File: src/rtl/mmul_seq.sv
// Sequential shift-add mantissa multiplier: (1.m1)*(1.m2), normalized and rounded to nearest-even.
// Latency WIDTH+3 cycles from accepting start to done; start is ignored while busy.
module mmul_seq #(
    parameter int WIDTH = 23
) (
    input  logic             clk,
    input  logic             reset,
    input  logic             start,
    input  logic [WIDTH-1:0] m1,
    input  logic [WIDTH-1:0] m2,
    output logic             ready,
    output logic             done,
    output logic [WIDTH-1:0] m3,
    output logic             increment_exponent
);
    localparam int PW = 2*WIDTH + 2;
    localparam int CW = $clog2(WIDTH + 1);

    typedef enum logic [1:0] {IDLE, RUN, ROUND, DONE} state_t;

    state_t            state_q, state_d;
    logic [WIDTH:0]    a_q, a_d;
    logic [WIDTH:0]    b_q, b_d;
    logic [PW-1:0]     p_q, p_d;
    logic [CW-1:0]     cnt_q, cnt_d;
    logic [WIDTH-1:0]  m3_q, m3_d;
    logic              inc_q, inc_d;
    logic              ready_q, ready_d;
    logic              done_q, done_d;

    logic              hi;
    logic              guard;
    logic              sticky;
    logic              round_up;
    logic [WIDTH-1:0]  frac;
    logic [WIDTH:0]    rsum;

    // Product lies in [1,4): the top bit picks which window holds the fraction.
    always_comb begin
        hi       = p_q[PW-1];
        frac     = hi ? p_q[2*WIDTH:WIDTH+1] : p_q[2*WIDTH-1:WIDTH];
        guard    = hi ? p_q[WIDTH] : p_q[WIDTH-1];
        sticky   = hi ? (|p_q[WIDTH-1:0]) : (|p_q[WIDTH-2:0]);
        round_up = guard & (sticky | frac[0]);
        rsum     = {1'b0, frac} + {{WIDTH{1'b0}}, round_up};
    end

    always_comb begin
        state_d = state_q;
        a_d     = a_q;
        b_d     = b_q;
        p_d     = p_q;
        cnt_d   = cnt_q;
        m3_d    = m3_q;
        inc_d   = inc_q;
        case (state_q)
            IDLE, DONE: begin
                state_d = IDLE;
                if (start) begin
                    a_d     = {1'b1, m1};
                    b_d     = {1'b1, m2};
                    p_d     = '0;
                    cnt_d   = '0;
                    state_d = RUN;
                end
            end
            RUN: begin
                if (b_q[cnt_q]) p_d = p_q + (PW'(a_q) << cnt_q);
                cnt_d = cnt_q + CW'(1);
                if (cnt_q == CW'(WIDTH)) state_d = ROUND;
            end
            ROUND: begin
                // A rounding carry-out means the fraction wrapped to 2.0.
                m3_d    = rsum[WIDTH-1:0];
                inc_d   = hi | rsum[WIDTH];
                state_d = DONE;
            end
            default: state_d = IDLE;
        endcase
        ready_d = (state_d == IDLE) || (state_d == DONE);
        done_d  = (state_q == ROUND);
    end

    always_ff @(posedge clk) begin
        if (!reset) begin
            state_q <= IDLE;
            a_q     <= '0;
            b_q     <= '0;
            p_q     <= '0;
            cnt_q   <= '0;
            m3_q    <= '0;
            inc_q   <= 1'b0;
            ready_q <= 1'b1;
            done_q  <= 1'b0;
        end else begin
            state_q <= state_d;
            a_q     <= a_d;
            b_q     <= b_d;
            p_q     <= p_d;
            cnt_q   <= cnt_d;
            m3_q    <= m3_d;
            inc_q   <= inc_d;
            ready_q <= ready_d;
            done_q  <= done_d;
        end
    end

    // With the product already >= 2.0 the shifted fraction cannot be all ones and round up.
    always_ff @(posedge clk) begin
        if (reset && state_q == ROUND) assert (!(hi && rsum[WIDTH]));
    end

    assign ready              = ready_q;
    assign done               = done_q;
    assign m3                 = m3_q;
    assign increment_exponent = inc_q;
endmodule
File: config.mk
export PLATFORM = ihp-sg13g2
export DESIGN_NAME = mmul_seq
export DESIGN_NICKNAME = d
export VERILOG_FILES = /design/src/rtl/mmul_seq.sv
export SDC_FILE = /design/constraint.sdc
export NUM_CORES = 1
export LEC_CHECK = 0
export ABC_AREA = 1
export BUFFER_PORTS_ARGS = -buffer_cell sg13g2_buf_2
export CAP_MARGIN = 15
export CORE_MARGIN = 30
export CORE_UTILIZATION = 65
export DETAILED_ROUTE_END_ITERATION = 10
export GPL_TIMING_DRIVEN = 0
export HOLD_SLACK_MARGIN = 0.15
export MAX_ROUTING_LAYER = Metal4
export PLACE_DENSITY = 0.86
export SLEW_MARGIN = 20
export SYNTH_ARGS = -nofsm -noshare
export SYNTH_HDL_FRONTEND = slang
export SYNTH_SLANG_ARGS = --single-unit
export TNS_END_PERCENT = 100
File: constraint.sdc
create_clock -name clk -period 7 [get_ports clk]
set_clock_uncertainty 0.05 [all_clocks]
set_input_delay 1.4 -clock clk [delete_from_list [all_inputs] [get_ports clk]]
set_output_delay 1.4 -clock clk [all_outputs]
set_load 0.05 [all_outputs]
==> metrics.txt, run 1 <==
# TYPE chip_impl_metric gauge
chip_impl_info{name="run_status",value="complete, but fails checks"} 1
chip_impl_info{name="failed_checks",value="max-fanout violations"} 1
chip_impl_info{name="critical_path.reg2reg.endpoint",value="p_q[46]"} 1
chip_impl_metric{name="drc",unit=""} 0
chip_impl_info{name="critPathTopFamily",value="buffers and inverters"} 1
chip_impl_metric{name="p_total",unit="mW"} 2.239
chip_impl_metric{name="timing.final.crit_share",unit="%"} 62.34
chip_impl_info{name="critical-path-slowest-cell",value="sg13g2_a221oi_1"} 1
chip_impl_metric{name="ys_seq_elements",unit=""} 128
chip_impl_metric{name="placed_cells_incl_taps",unit=""} 1740
chip_impl_metric{name="post_route_cells_drive_above_1_share",unit="%"} 13.14
chip_impl_metric{name="finalSetupTns",unit="ns"} 0
chip_impl_info{name="worst_hold_path_type",value="reg2reg"} 1
chip_impl_metric{name="first_global_vias",unit=""} 10251
chip_impl_metric{name="grt_usage",unit="%"} 15.27
chip_impl_metric{name="multiInputGateArea",unit="um2"} 9967
chip_impl_metric{name="final_max_slew_viol_count",unit=""} 0
chip_impl_info{name="critPathCaptureType",value="register"} 1
chip_impl_metric{name="setup_slack",unit="ns"} 2.636
chip_impl_metric{name="pin_count_of_the_biggest_net_entering_global_routing",unit=""} 17
chip_impl_metric{name="quantity_of_i_o_buffers_inserted_on_ports",unit=""} 73
chip_impl_metric{name="drt-pass1-iter-count",unit=""} 5
chip_impl_metric{name="holdBufCountCts",unit=""} 0
chip_impl_info{name="cts_tree",value="done"} 1
chip_impl_info{name="critical_path.startpoint",value="cnt_q[0]"} 1
chip_impl_metric{name="total_via_count_in_the_routed_design",unit=""} 10892
chip_impl_info{name="rsz0062_at_grt",value="no"} 1
chip_impl_metric{name="chipHeight",unit="um"} 227.1
chip_impl_metric{name="number_of_stages_on_the_worst_setup_path",unit=""} 41
chip_impl_metric{name="nFillCells",unit=""} 1247
chip_impl_metric{name="timing.critical_path.slowest_cell_delay",unit="ns"} 0.22
chip_impl_metric{name="sequential_cell_area",unit="um2"} 6271
chip_impl_metric{name="syn-cell-area",unit="um2"} 18160
chip_impl_metric{name="core_region_area",unit="um2"} 27700
chip_impl_info{name="ctsRootBufferMaster",value="sg13g2_buf_8"} 1
chip_impl_info{name="synth_top_cells_by_count",value="sg13g2_nand2_1 (242), sg13g2_a21oi_1 (206), sg13g2_o21ai_1 (199), sg13g2_inv_1 (148), sg13g2_dfrbpq_1 (128)"} 1
chip_impl_info{name="leading_cell_type_by_number_of_instances_after_synthesis",value="sg13g2_nand2_1"} 1
chip_impl_metric{name="tapCellCount",unit=""} 0
chip_impl_metric{name="synth.yosys.warnings",unit=""} 1
chip_impl_metric{name="metal2_length",unit="um"} 20590
chip_impl_metric{name="worst_vdd_drop",unit="mV"} 3.836
chip_impl_metric{name="postSynthCellCount",unit=""} 1466
chip_impl_info{name="crit_path_start_kind",value="register"} 1
chip_impl_metric{name="post_synth_xor_area_fraction",unit="%"} 3.118
chip_impl_metric{name="ioPinCount",unit=""} 75
chip_impl_metric{name="metal3_wirelength",unit="um"} 18690
chip_impl_metric{name="clock_latency",unit="ns"} 0.37
chip_impl_metric{name="synth_simple_gate_area_share",unit="%"} 27.92
chip_impl_metric{name="setup_viols_final",unit=""} 0
chip_impl_metric{name="timing.final.crit_period",unit="ns"} 4.364
chip_impl_metric{name="row_count",unit=""} 44
chip_impl_info{name="largest_family_of_logic_cells_by_synthesized_area",value="simple AND/OR/NAND/NOR gates"} 1
chip_impl_metric{name="avgRoutedWirePerCell",unit="um"} 24.10
chip_impl_metric{name="hold_viol",unit=""} 0
chip_impl_metric{name="drv_fanout",unit=""} 1
chip_impl_metric{name="max_fanout_on_critical_path",unit=""} 8
chip_impl_metric{name="ff2ff_path_depth",unit=""} 41
chip_impl_info{name="dr.max_layer_used",value="Metal4"} 1
chip_impl_metric{name="ys_seq_area_share",unit="%"} 34.53
chip_impl_metric{name="metal4_wirelength",unit="um"} 3837
chip_impl_metric{name="detailedRoute.firstIterationViolations",unit=""} 854
chip_impl_metric{name="cts_setup_buffers",unit=""} 0
chip_impl_metric{name="worst_slew_pin_slew",unit="ns"} 0.3950
chip_impl_metric{name="synth_cell_types",unit=""} 40
chip_impl_metric{name="drt_wl_total",unit="um"} 43110
chip_impl_metric{name="mux_cell_area_share_after_synthesis",unit="%"} 1.918
chip_impl_metric{name="vias_per_cell",unit=""} 6.088
chip_impl_metric{name="critPathArrivalTime",unit="ns"} 4.55
chip_impl_metric{name="die_x",unit="um"} 227.1
chip_impl_metric{name="post_cts_resized",unit=""} 0
chip_impl_metric{name="detailedPlace.worstSlack",unit="ns"} 2.742
chip_impl_metric{name="cts.clk_slew.worst_paths",unit="ns"} 0.02
chip_impl_metric{name="design.die.area",unit="um2"} 51590
chip_impl_metric{name="worstPathBufferInverterCount",unit=""} 15
chip_impl_metric{name="power_density",unit="nW/um2"} 102.8
chip_impl_metric{name="final_cells",unit=""} 1789
chip_impl_info{name="crit_type",value="reg2reg"} 1
chip_impl_info{name="synth_top_flop_cell",value="sg13g2_dfrbpq_1"} 1
chip_impl_metric{name="postRouteAntennaNets",unit=""} 0
chip_impl_metric{name="grt.overflow.total",unit=""} 0
chip_impl_info{name="worst_setup_path_endpoint",value="p_q[46]"} 1
chip_impl_metric{name="netlist.area_leader.share",unit="%"} 34.53
chip_impl_metric{name="layout.nets",unit=""} 1840
chip_impl_metric{name="max_cap_violations",unit=""} 0
chip_impl_info{name="netlist_top_cells_area",value="sg13g2_dfrbpq_1 (35%), sg13g2_a21oi_1 (10%), sg13g2_o21ai_1 (9.9%), sg13g2_nand2_1 (9.7%), sg13g2_nor2_1 (4.8%)"} 1
chip_impl_info{name="largest_area_contributor_in_the_synthesized_netlist",value="sg13g2_dfrbpq_1"} 1
chip_impl_metric{name="timing.critical_path.required",unit="ns"} 7.19
chip_impl_metric{name="first_pass_grt_wire_length",unit="um"} 66960
chip_impl_metric{name="clkSinkCount",unit=""} 128
chip_impl_metric{name="initial_antenna_violation_count",unit=""} 0
chip_impl_metric{name="cts-root-to-sink-buffers",unit=""} 3
chip_impl_metric{name="synth_area_per_cell",unit="um2"} 12.39
chip_impl_info{name="reg2reg_from",value="cnt_q[0]"} 1
chip_impl_metric{name="worst-r2r-setup-slack",unit="ns"} 2.64
chip_impl_metric{name="max_freq",unit="MHz"} 229.1
chip_impl_info{name="critical_path.most_common_cell",value="sg13g2_nand2_2"} 1
chip_impl_metric{name="global_placement_routability_congestion",unit=""} 0.6823
chip_impl_metric{name="antenna_cells_inserted",unit=""} 0
chip_impl_metric{name="h-tree-depth",unit=""} 5
chip_impl_metric{name="floorplan.initialDensity",unit="%"} 65.55
chip_impl_metric{name="dp_hpwl",unit="um"} 34050
chip_impl_metric{name="p_leak",unit="nW"} 509.9
chip_impl_metric{name="share_of_the_synthesized_area_in_compound_gates_ao_oa_aoi_oai",unit="%"} 21.93
chip_impl_metric{name="cts_made_buffers",unit=""} 49
chip_impl_metric{name="areaGrowthSynthToFinish",unit="%"} 19.96
chip_impl_metric{name="worst_slew_margin_rel",unit="%"} 84.24
[cells in the final DEF, fill, tap and decap left out, types with 54 or more instances in the layout]
cell type	n
sg13g2_o21ai_1	199
sg13g2_nand2_1	242
sg13g2_buf_8	54
sg13g2_nand3_1	60
sg13g2_nor2_1	120
sg13g2_tiehi	128
sg13g2_a21oi_1	206
sg13g2_buf_1	128
sg13g2_inv_1	148
sg13g2_dfrbpq_1	128
sg13g2_buf_2	74
[cells by family after synthesis]
family / after synthesis
buf+inv: 244
mux: 19
simple gates: 607
flops: 128
other cells: 1
xor+xnor: 39
compound gates: 428
[per-stage QoR]
step	cell area, um2	hold WS (ns)	utilization, %
6_report	21780	0.2430	78.64
3_5_place_dp	20280	0.2344	73.21
4_1_cts	21780	0.2417	78.64
3_3_place_gp	19740	0.2290	71.27
2_1_floorplan	19080	0.2171	-
5_1_grt	21780	0.2494	78.64
[where the power goes]
group / switching, mW / internal, mW / total (mW)
logic: 0.160 / 0.0847 / 0.245
registers: 0.00940 / 1.02 / 1.03
clock network: 0.283 / 0.676 / 0.960
total: 0.453 / 1.79 / 2.24
[how the worst min path moves through the flow]
stage	from	endpoint	cells after the start
6_report	b_q[7]	b_q[7]	2
3_3_place_gp	b_q[7]	b_q[7]	2
5_1_grt	b_q[0]	b_q[0]	2
4_1_cts	b_q[7]	b_q[7]	2
3_5_place_dp	b_q[9]	b_q[9]	2
2_1_floorplan	b_q[0]	b_q[0]	2
[tightest hold or removal path: stages, from the launching register on]
cell             delay (ns)
sg13g2_dfrbpq_1        0.16
sg13g2_inv_1           0.04
sg13g2_a21oi_1         0.05
[sequential cells by signal, indices dropped and copies added (netlist names)]
register	count
a_q	24
b_q	23
cnt_q	5
done	1
increment_exponent	1
m3	23
p_q	48
ready	1
state_q	2
[final cells by class]
cell class,count,area share [%]
Buffer,80,4.523
Clock buffer,49,6.905
Inverter,164,4.265
Multi-Input combinational cell,1093,45.75
Sequential cell,128,28.79
Tie cell,128,4.265
Timing Repair Buffer,147,5.506
[layer usage]
layer	global-route usage, %	up-vias
Metal5	-	-
Metal4	0.8075	0
Metal3	16.82	551
Metal2	27.74	4909
Metal1	-	5432
(Power assumes the default switching activity.)
==> run 2: changes to the inputs <==
--- a/config.mk
+++ b/config.mk
@@ -9,12 +9,12 @@
 export BUFFER_PORTS_ARGS = -buffer_cell sg13g2_buf_2
 export CAP_MARGIN = 15
 export CORE_MARGIN = 30
-export CORE_UTILIZATION = 65
+export CORE_UTILIZATION = 62
 export DETAILED_ROUTE_END_ITERATION = 10
 export GPL_TIMING_DRIVEN = 0
 export HOLD_SLACK_MARGIN = 0.15
 export MAX_ROUTING_LAYER = Metal4
-export PLACE_DENSITY = 0.86
+export PLACE_DENSITY = 0.83
 export SLEW_MARGIN = 20
 export SYNTH_ARGS = -nofsm -noshare
 export SYNTH_HDL_FRONTEND = slang
==> constraint.sdc (replaced) <==
create_clock -name clk -period 4.3 [get_ports clk]
set_clock_uncertainty 0.05 [all_clocks]
set_input_delay 0.86 -clock clk [delete_from_list [all_inputs] [get_ports clk]]
set_output_delay 0.86 -clock clk [all_outputs]
set_load 0.05 [all_outputs]
==> metrics.txt, run 2 (synthesis gave the netlist of run 1 again) <==
# TYPE chip_impl_metric gauge
chip_impl_metric{name="worstPathBufferInverterCount",unit=""} 15
chip_impl_metric{name="h-tree-depth",unit=""} 5
chip_impl_metric{name="die_x",unit="um"} 231.1
chip_impl_metric{name="pin_count_of_the_biggest_net_entering_global_routing",unit=""} 17
chip_impl_metric{name="core_region_area",unit="um2"} 29070
chip_impl_metric{name="worst_slew_pin_slew",unit="ns"} 0.4085
chip_impl_metric{name="grt_usage",unit="%"} 14.36
chip_impl_metric{name="antenna_cells_inserted",unit=""} 0
chip_impl_info{name="reg_top3",value="p_q x48, a_q x24"} 1
chip_impl_info{name="dr.max_layer_used",value="Metal4"} 1
chip_impl_metric{name="post_route_cells_drive_above_1_share",unit="%"} 13.35
chip_impl_metric{name="clock_latency",unit="ns"} 0.38
chip_impl_metric{name="chipHeight",unit="um"} 231.1
chip_impl_metric{name="drt-pass1-iter-count",unit=""} 5
chip_impl_metric{name="avgRoutedWirePerCell",unit="um"} 23.64
chip_impl_metric{name="dpl_cell_area",unit="um2"} 20270
chip_impl_metric{name="cts.clk_slew.worst_paths",unit="ns"} 0.02
chip_impl_info{name="critical-path-slowest-cell",value="sg13g2_a221oi_1"} 1
chip_impl_metric{name="floorplan.initialDensity",unit="%"} 62.47
chip_impl_metric{name="max_fanout_on_critical_path",unit=""} 8
chip_impl_metric{name="timing.final.crit_share",unit="%"} 93.35
chip_impl_info{name="critPathTopFamily",value="buffers and inverters"} 1
chip_impl_metric{name="hold_viol",unit=""} 0
chip_impl_metric{name="max_cap_violations",unit=""} 0
chip_impl_info{name="crit_type",value="reg2reg"} 1
chip_impl_info{name="cts_tree",value="done"} 1
chip_impl_metric{name="grt.overflow.total",unit=""} 0
chip_impl_metric{name="quantity_of_i_o_buffers_inserted_on_ports",unit=""} 73
chip_impl_metric{name="holdBufCountCts",unit=""} 0
chip_impl_metric{name="first_global_vias",unit=""} 10317
chip_impl_metric{name="detailedRoute.firstIterationViolations",unit=""} 631
chip_impl_metric{name="timing.critical_path.required",unit="ns"} 4.48
chip_impl_metric{name="p_leak",unit="nW"} 589.5
chip_impl_metric{name="clkSinkCount",unit=""} 128
chip_impl_metric{name="postRouteAntennaNets",unit=""} 0
chip_impl_info{name="layout_commonest_cell",value="sg13g2_nand2_1"} 1
chip_impl_metric{name="ioPinCount",unit=""} 75
chip_impl_metric{name="drv_fanout",unit=""} 1
chip_impl_metric{name="metal3_wirelength",unit="um"} 19350
chip_impl_info{name="crit_path_start_kind",value="register"} 1
chip_impl_metric{name="final_instance_area",unit="um2"} 21800
chip_impl_metric{name="dp_hpwl",unit="um"} 33970
chip_impl_metric{name="cts-root-to-sink-buffers",unit=""} 3
chip_impl_info{name="layout.cells.most_common_list",value="sg13g2_nand2_1 (242), sg13g2_a21oi_1 (206), sg13g2_o21ai_1 (199)"} 1
chip_impl_info{name="critical_path.most_common_cell",value="sg13g2_nand2_2"} 1
chip_impl_metric{name="worst_slew_margin_rel",unit="%"} 83.71
chip_impl_info{name="critPathCaptureType",value="register"} 1
chip_impl_metric{name="drc",unit=""} 0
chip_impl_info{name="largest_register",value="p_q"} 1
chip_impl_metric{name="metal2_length",unit="um"} 20410
chip_impl_metric{name="max_freq",unit="MHz"} 249.1
chip_impl_metric{name="first_pass_grt_wire_length",unit="um"} 66030
chip_impl_metric{name="timing.critical_path.slowest_cell_delay",unit="ns"} 0.21
chip_impl_info{name="worst_hold_path_type",value="reg2reg"} 1
chip_impl_info{name="rsz0062_at_grt",value="no"} 1
chip_impl_metric{name="row_count",unit=""} 45
chip_impl_metric{name="global_placement_routability_congestion",unit=""} 0.6883
chip_impl_metric{name="areaGrowthSynthToFinish",unit="%"} 20.04
chip_impl_metric{name="setup_viols_final",unit=""} 0
chip_impl_metric{name="initial_antenna_violation_count",unit=""} 0
chip_impl_metric{name="final_max_slew_viol_count",unit=""} 0
chip_impl_metric{name="total_via_count_in_the_routed_design",unit=""} 10608
chip_impl_metric{name="cts_made_buffers",unit=""} 49
chip_impl_metric{name="largest_reg_flops",unit=""} 48
chip_impl_info{name="ctsRootBufferMaster",value="sg13g2_buf_8"} 1
chip_impl_metric{name="worst_vdd_drop",unit="mV"} 4.389
chip_impl_metric{name="critPathArrivalTime",unit="ns"} 4.20
chip_impl_info{name="failed_checks",value="max-fanout violations"} 1
chip_impl_metric{name="drt_wl_total",unit="um"} 42310
chip_impl_metric{name="detailedPlace.worstSlack",unit="ns"} 0.1027
chip_impl_info{name="run_status",value="complete, but fails checks"} 1
chip_impl_metric{name="metal4_wirelength",unit="um"} 2552
chip_impl_metric{name="timing.final.crit_period",unit="ns"} 4.014
chip_impl_metric{name="vias_per_cell",unit=""} 5.926
chip_impl_metric{name="finalSetupTns",unit="ns"} 0
chip_impl_metric{name="setup_slack",unit="ns"} 0.2860
chip_impl_metric{name="tapCellCount",unit=""} 0
chip_impl_metric{name="design.die.area",unit="um2"} 53420
chip_impl_metric{name="power_density",unit="nW/um2"} 167.3
chip_impl_metric{name="p_total",unit="mW"} 3.647
chip_impl_metric{name="layout.nets",unit=""} 1841
==> run 2: cell count changes in the layout (fill, tap and decap cells not counted), sizes merged <==
cell	before	now
buf	275	276
==> run 2: where the power goes <==
part           switching, mW  internal, mW  total (mW)
registers             0.0150          1.67        1.68
logic                  0.257         0.139       0.396
clock network          0.466          1.10        1.57
total                  0.738          2.91        3.65
==> run 2: layout make-up <==
cell class | instances | area [um2]
clock buffer | 49 | 1504
multi-input combinational | 1093 | 9967
inverter | 164 | 929.0
fill | 1396 | 7268
timing repair buffer | 148 | 1214
sequential | 128 | 6271
tie | 128 | 929.0
buffer | 80 | 985.2
==> run 2: metal layers <==
layer,GRT usage [%],vias up
Metal1,-,5421
Metal2,25.05,4747
Metal5,-,-
Metal3,16.99,440
Metal4,0.2903,0
==> run 2: what timing repair did <==
action / 4_1_cts / 5_1_grt
gates resized for setup: 0 / 4
setup buffers: 0 / 1
setup endpoints to repair: 0 / 8
==> run 2: path summary, 6_finish.rpt <==
check            from      end  slack [ns]  cells after the start
max reg2reg  cnt_q[0]  p_q[46]        0.29                     41
min reg2reg   b_q[11]  b_q[11]        0.24                      2
max          cnt_q[0]  p_q[46]        0.29                     41
min           b_q[11]  b_q[11]        0.24                      2
==> run 2: metrics by stage <==
step                utilization [%]  instances  hold slack (ns)
finish                        74.99       1790           0.2414
detailed placement            69.72       1738           0.2325
CTS                           74.89       1787           0.2425
global placement              67.92       1666           0.2302
floorplan                         -       1593           0.2171
global route                  74.99       1790           0.2483
==> run 2: tightest hold or removal path, delay by kind of cell, from the launching register on <==
| family | cells | cell delay [ns] |
|---|---|---|
| DFF | 1 | 0.18 |
| buffers and inverters | 1 | 0.03 |
| AOI/OAI and AO/OA | 1 | 0.05 |
==> run 3: changes to the inputs <==
--- a/config.mk
+++ b/config.mk
@@ -14,7 +14,7 @@
 export GPL_TIMING_DRIVEN = 0
 export HOLD_SLACK_MARGIN = 0.15
 export MAX_ROUTING_LAYER = Metal4
-export PLACE_DENSITY = 0.83
+export PLACE_DENSITY = 0.81
 export SLEW_MARGIN = 20
 export SYNTH_ARGS = -nofsm -noshare
 export SYNTH_HDL_FRONTEND = slang
==> metrics.txt, run 3 (synthesis gave the netlist of run 1 again) <==
# TYPE chip_impl_metric gauge
chip_impl_info{name="run_status",value="complete, but fails checks"} 1
chip_impl_info{name="failed_checks",value="max-fanout violations"} 1
chip_impl_metric{name="initial_antenna_violation_count",unit=""} 0
chip_impl_info{name="worst_hold_path_type",value="reg2reg"} 1
chip_impl_metric{name="first_global_vias",unit=""} 10276
chip_impl_metric{name="ioPinCount",unit=""} 75
chip_impl_metric{name="timing.critical_path.required",unit="ns"} 4.49
chip_impl_metric{name="setup_viols_final",unit=""} 0
chip_impl_metric{name="post_route_cells_drive_above_1_share",unit="%"} 13.29
chip_impl_metric{name="worst_vdd_drop",unit="mV"} 2.939
chip_impl_metric{name="max_freq",unit="MHz"} 247.4
chip_impl_metric{name="setup_slack",unit="ns"} 0.2572
chip_impl_info{name="holdCritStartpoint",value="b_q[2]"} 1
chip_impl_info{name="ctsRootBufferMaster",value="sg13g2_buf_8"} 1
chip_impl_metric{name="global_placement_routability_congestion",unit=""} 0.6954
chip_impl_info{name="critPathCaptureType",value="register"} 1
chip_impl_metric{name="timing.final.crit_share",unit="%"} 94.02
chip_impl_metric{name="detailedRoute.firstIterationViolations",unit=""} 645
chip_impl_metric{name="nFillCells",unit=""} 1432
chip_impl_metric{name="placed_cells_incl_taps",unit=""} 1739
chip_impl_metric{name="worst_slew_margin_rel",unit="%"} 81.91
chip_impl_metric{name="quantity_of_i_o_buffers_inserted_on_ports",unit=""} 73
chip_impl_metric{name="drt-pass1-iter-count",unit=""} 6
chip_impl_metric{name="h-tree-depth",unit=""} 5
chip_impl_metric{name="vias_per_cell",unit=""} 5.916
chip_impl_metric{name="total_via_count_in_the_routed_design",unit=""} 10595
chip_impl_metric{name="pin_count_of_the_biggest_net_entering_global_routing",unit=""} 17
chip_impl_metric{name="design.die.area",unit="um2"} 53420
chip_impl_metric{name="timing.critical_path.slowest_cell_delay",unit="ns"} 0.18
chip_impl_metric{name="final_instance_area",unit="um2"} 21800
chip_impl_info{name="critical_path.reg2reg.endpoint",value="p_q[46]"} 1
chip_impl_metric{name="worst-r2r-setup-slack",unit="ns"} 0.26
chip_impl_metric{name="drt_wl_total",unit="um"} 42270
chip_impl_metric{name="detailedPlace.worstSlack",unit="ns"} 0.1450
chip_impl_metric{name="timing.final.crit_period",unit="ns"} 4.043
chip_impl_metric{name="first_pass_grt_wire_length",unit="um"} 65860
chip_impl_info{name="crit_path_start_kind",value="register"} 1
chip_impl_metric{name="areaGrowthSynthToFinish",unit="%"} 20.07
chip_impl_metric{name="grt.overflow.total",unit=""} 0
chip_impl_info{name="layout.cells.most_common_list",value="sg13g2_nand2_1 (242), sg13g2_a21oi_1 (206), sg13g2_o21ai_1 (199)"} 1
chip_impl_metric{name="chipHeight",unit="um"} 231.1
chip_impl_metric{name="power_density",unit="nW/um2"} 166.9
chip_impl_metric{name="tapCellCount",unit=""} 0
chip_impl_metric{name="holdBufCountCts",unit=""} 0
chip_impl_metric{name="worst_slew_pin_slew",unit="ns"} 0.4536
chip_impl_info{name="reg_top3",value="p_q x48, a_q x24"} 1
chip_impl_metric{name="final_cells",unit=""} 1791
chip_impl_metric{name="row_count",unit=""} 45
chip_impl_metric{name="die_x",unit="um"} 231.1
chip_impl_metric{name="cts-root-to-sink-buffers",unit=""} 3
chip_impl_info{name="reg2reg_from",value="cnt_q[0]"} 1
chip_impl_info{name="hold_path_end",value="b_q[2]"} 1
chip_impl_metric{name="drc",unit=""} 0
chip_impl_metric{name="critPathArrivalTime",unit="ns"} 4.23
chip_impl_metric{name="floorplan.initialDensity",unit="%"} 62.47
chip_impl_metric{name="cts_made_buffers",unit=""} 49
chip_impl_info{name="largest_register",value="p_q"} 1
chip_impl_metric{name="max_fanout_on_critical_path",unit=""} 8
chip_impl_metric{name="clkSinkCount",unit=""} 128
chip_impl_metric{name="drv_fanout",unit=""} 1
chip_impl_metric{name="hold_viol",unit=""} 0
chip_impl_metric{name="grt_usage",unit="%"} 14.32
chip_impl_metric{name="p_leak",unit="nW"} 579.2
chip_impl_metric{name="avgRoutedWirePerCell",unit="um"} 23.60
chip_impl_metric{name="worst_hold_path_stage_count",unit=""} 2
chip_impl_metric{name="largest_reg_flops",unit=""} 48
chip_impl_metric{name="dpl_cell_area",unit="um2"} 20270
chip_impl_metric{name="core_region_area",unit="um2"} 29070
chip_impl_metric{name="ff2ff_path_depth",unit=""} 40
chip_impl_metric{name="finalSetupTns",unit="ns"} 0
chip_impl_info{name="crit_type",value="reg2reg"} 1
chip_impl_metric{name="dp_hpwl",unit="um"} 34090
chip_impl_info{name="critical_path.most_common_cell",value="sg13g2_nand2_2"} 1
chip_impl_metric{name="final_max_slew_viol_count",unit=""} 0
chip_impl_info{name="layout_commonest_cell",value="sg13g2_nand2_1"} 1
chip_impl_metric{name="antenna_cells_inserted",unit=""} 0
chip_impl_metric{name="clock_latency",unit="ns"} 0.37
chip_impl_info{name="cts_tree",value="done"} 1
chip_impl_metric{name="postRouteAntennaNets",unit=""} 0
chip_impl_metric{name="max_cap_violations",unit=""} 0
chip_impl_info{name="critical-path-slowest-cell",value="sg13g2_dfrbpq_1"} 1
chip_impl_metric{name="cts.clk_slew.worst_paths",unit="ns"} 0.02
chip_impl_metric{name="layout.nets",unit=""} 1842
-- run 3: cell type report --
cell class                 instances  area [um2]  share of cell area, %
inverter                         164       929.0                  4.261
timing repair buffer             149        1219                  5.592
clock buffer                      49        1504                  6.899
sequential                       128        6271                  28.76
tie                              128       929.0                  4.261
buffer                            80       985.2                  4.519
multi-input combinational       1093        9967                  45.71
-- run 3: critical path, delay by kind of cell, from the launching register on --
kind / cells / cell delay, ns
compound gates: 6 / 0.68
buf+inv: 11 / 1.34
flops: 1 / 0.18
mux: 2 / 0.32
simple gates: 21 / 1.33
-- run 3: metal layers --
metal	routed length (um)	GRT usage (%)
Metal4	2667	0.4677
Metal5	0	-
Metal3	19470	17.17
Metal2	20130	24.51
-- run 3: worst max path at each step --
stage	start	end	slack [ns]	cells after the start
floorplan	p_q[47]	m3[22]	1.48	34
global placement	p_q[23]	m3[22]	0.90	34
detailed placement	cnt_q[0]	p_q[46]	0.14	40
CTS	cnt_q[0]	p_q[46]	0.10	40
global route	cnt_q[0]	p_q[46]	-0.001	40
finish	cnt_q[0]	p_q[46]	0.26	40
-- run 3: per-stage QoR --
step | power (mW) | hold WS (ns) | utilization, %
final | 3.638 | 0.2387 | 75.01
after global routing | 3.740 | 0.2497 | 75.01
after global placement | 2.051 | 0.2292 | 67.92
after floorplan | 1.954 | 0.2171 | -
after detailed placement | 2.076 | 0.2310 | 69.74
after CTS | 3.627 | 0.2380 | 74.92
-- run 3: repair_timing --
action	CTS	global route
resized for setup	0	3
setup endpoints to repair	0	7
setup buffers	0	2
-- run 3: power breakdown --
part / internal (mW) / total, mW / switching, mW
clock network: 1.10 / 1.56 / 0.455
logic: 0.138 / 0.399 / 0.260
registers: 1.67 / 1.68 / 0.0152
total: 2.91 / 3.64 / 0.730
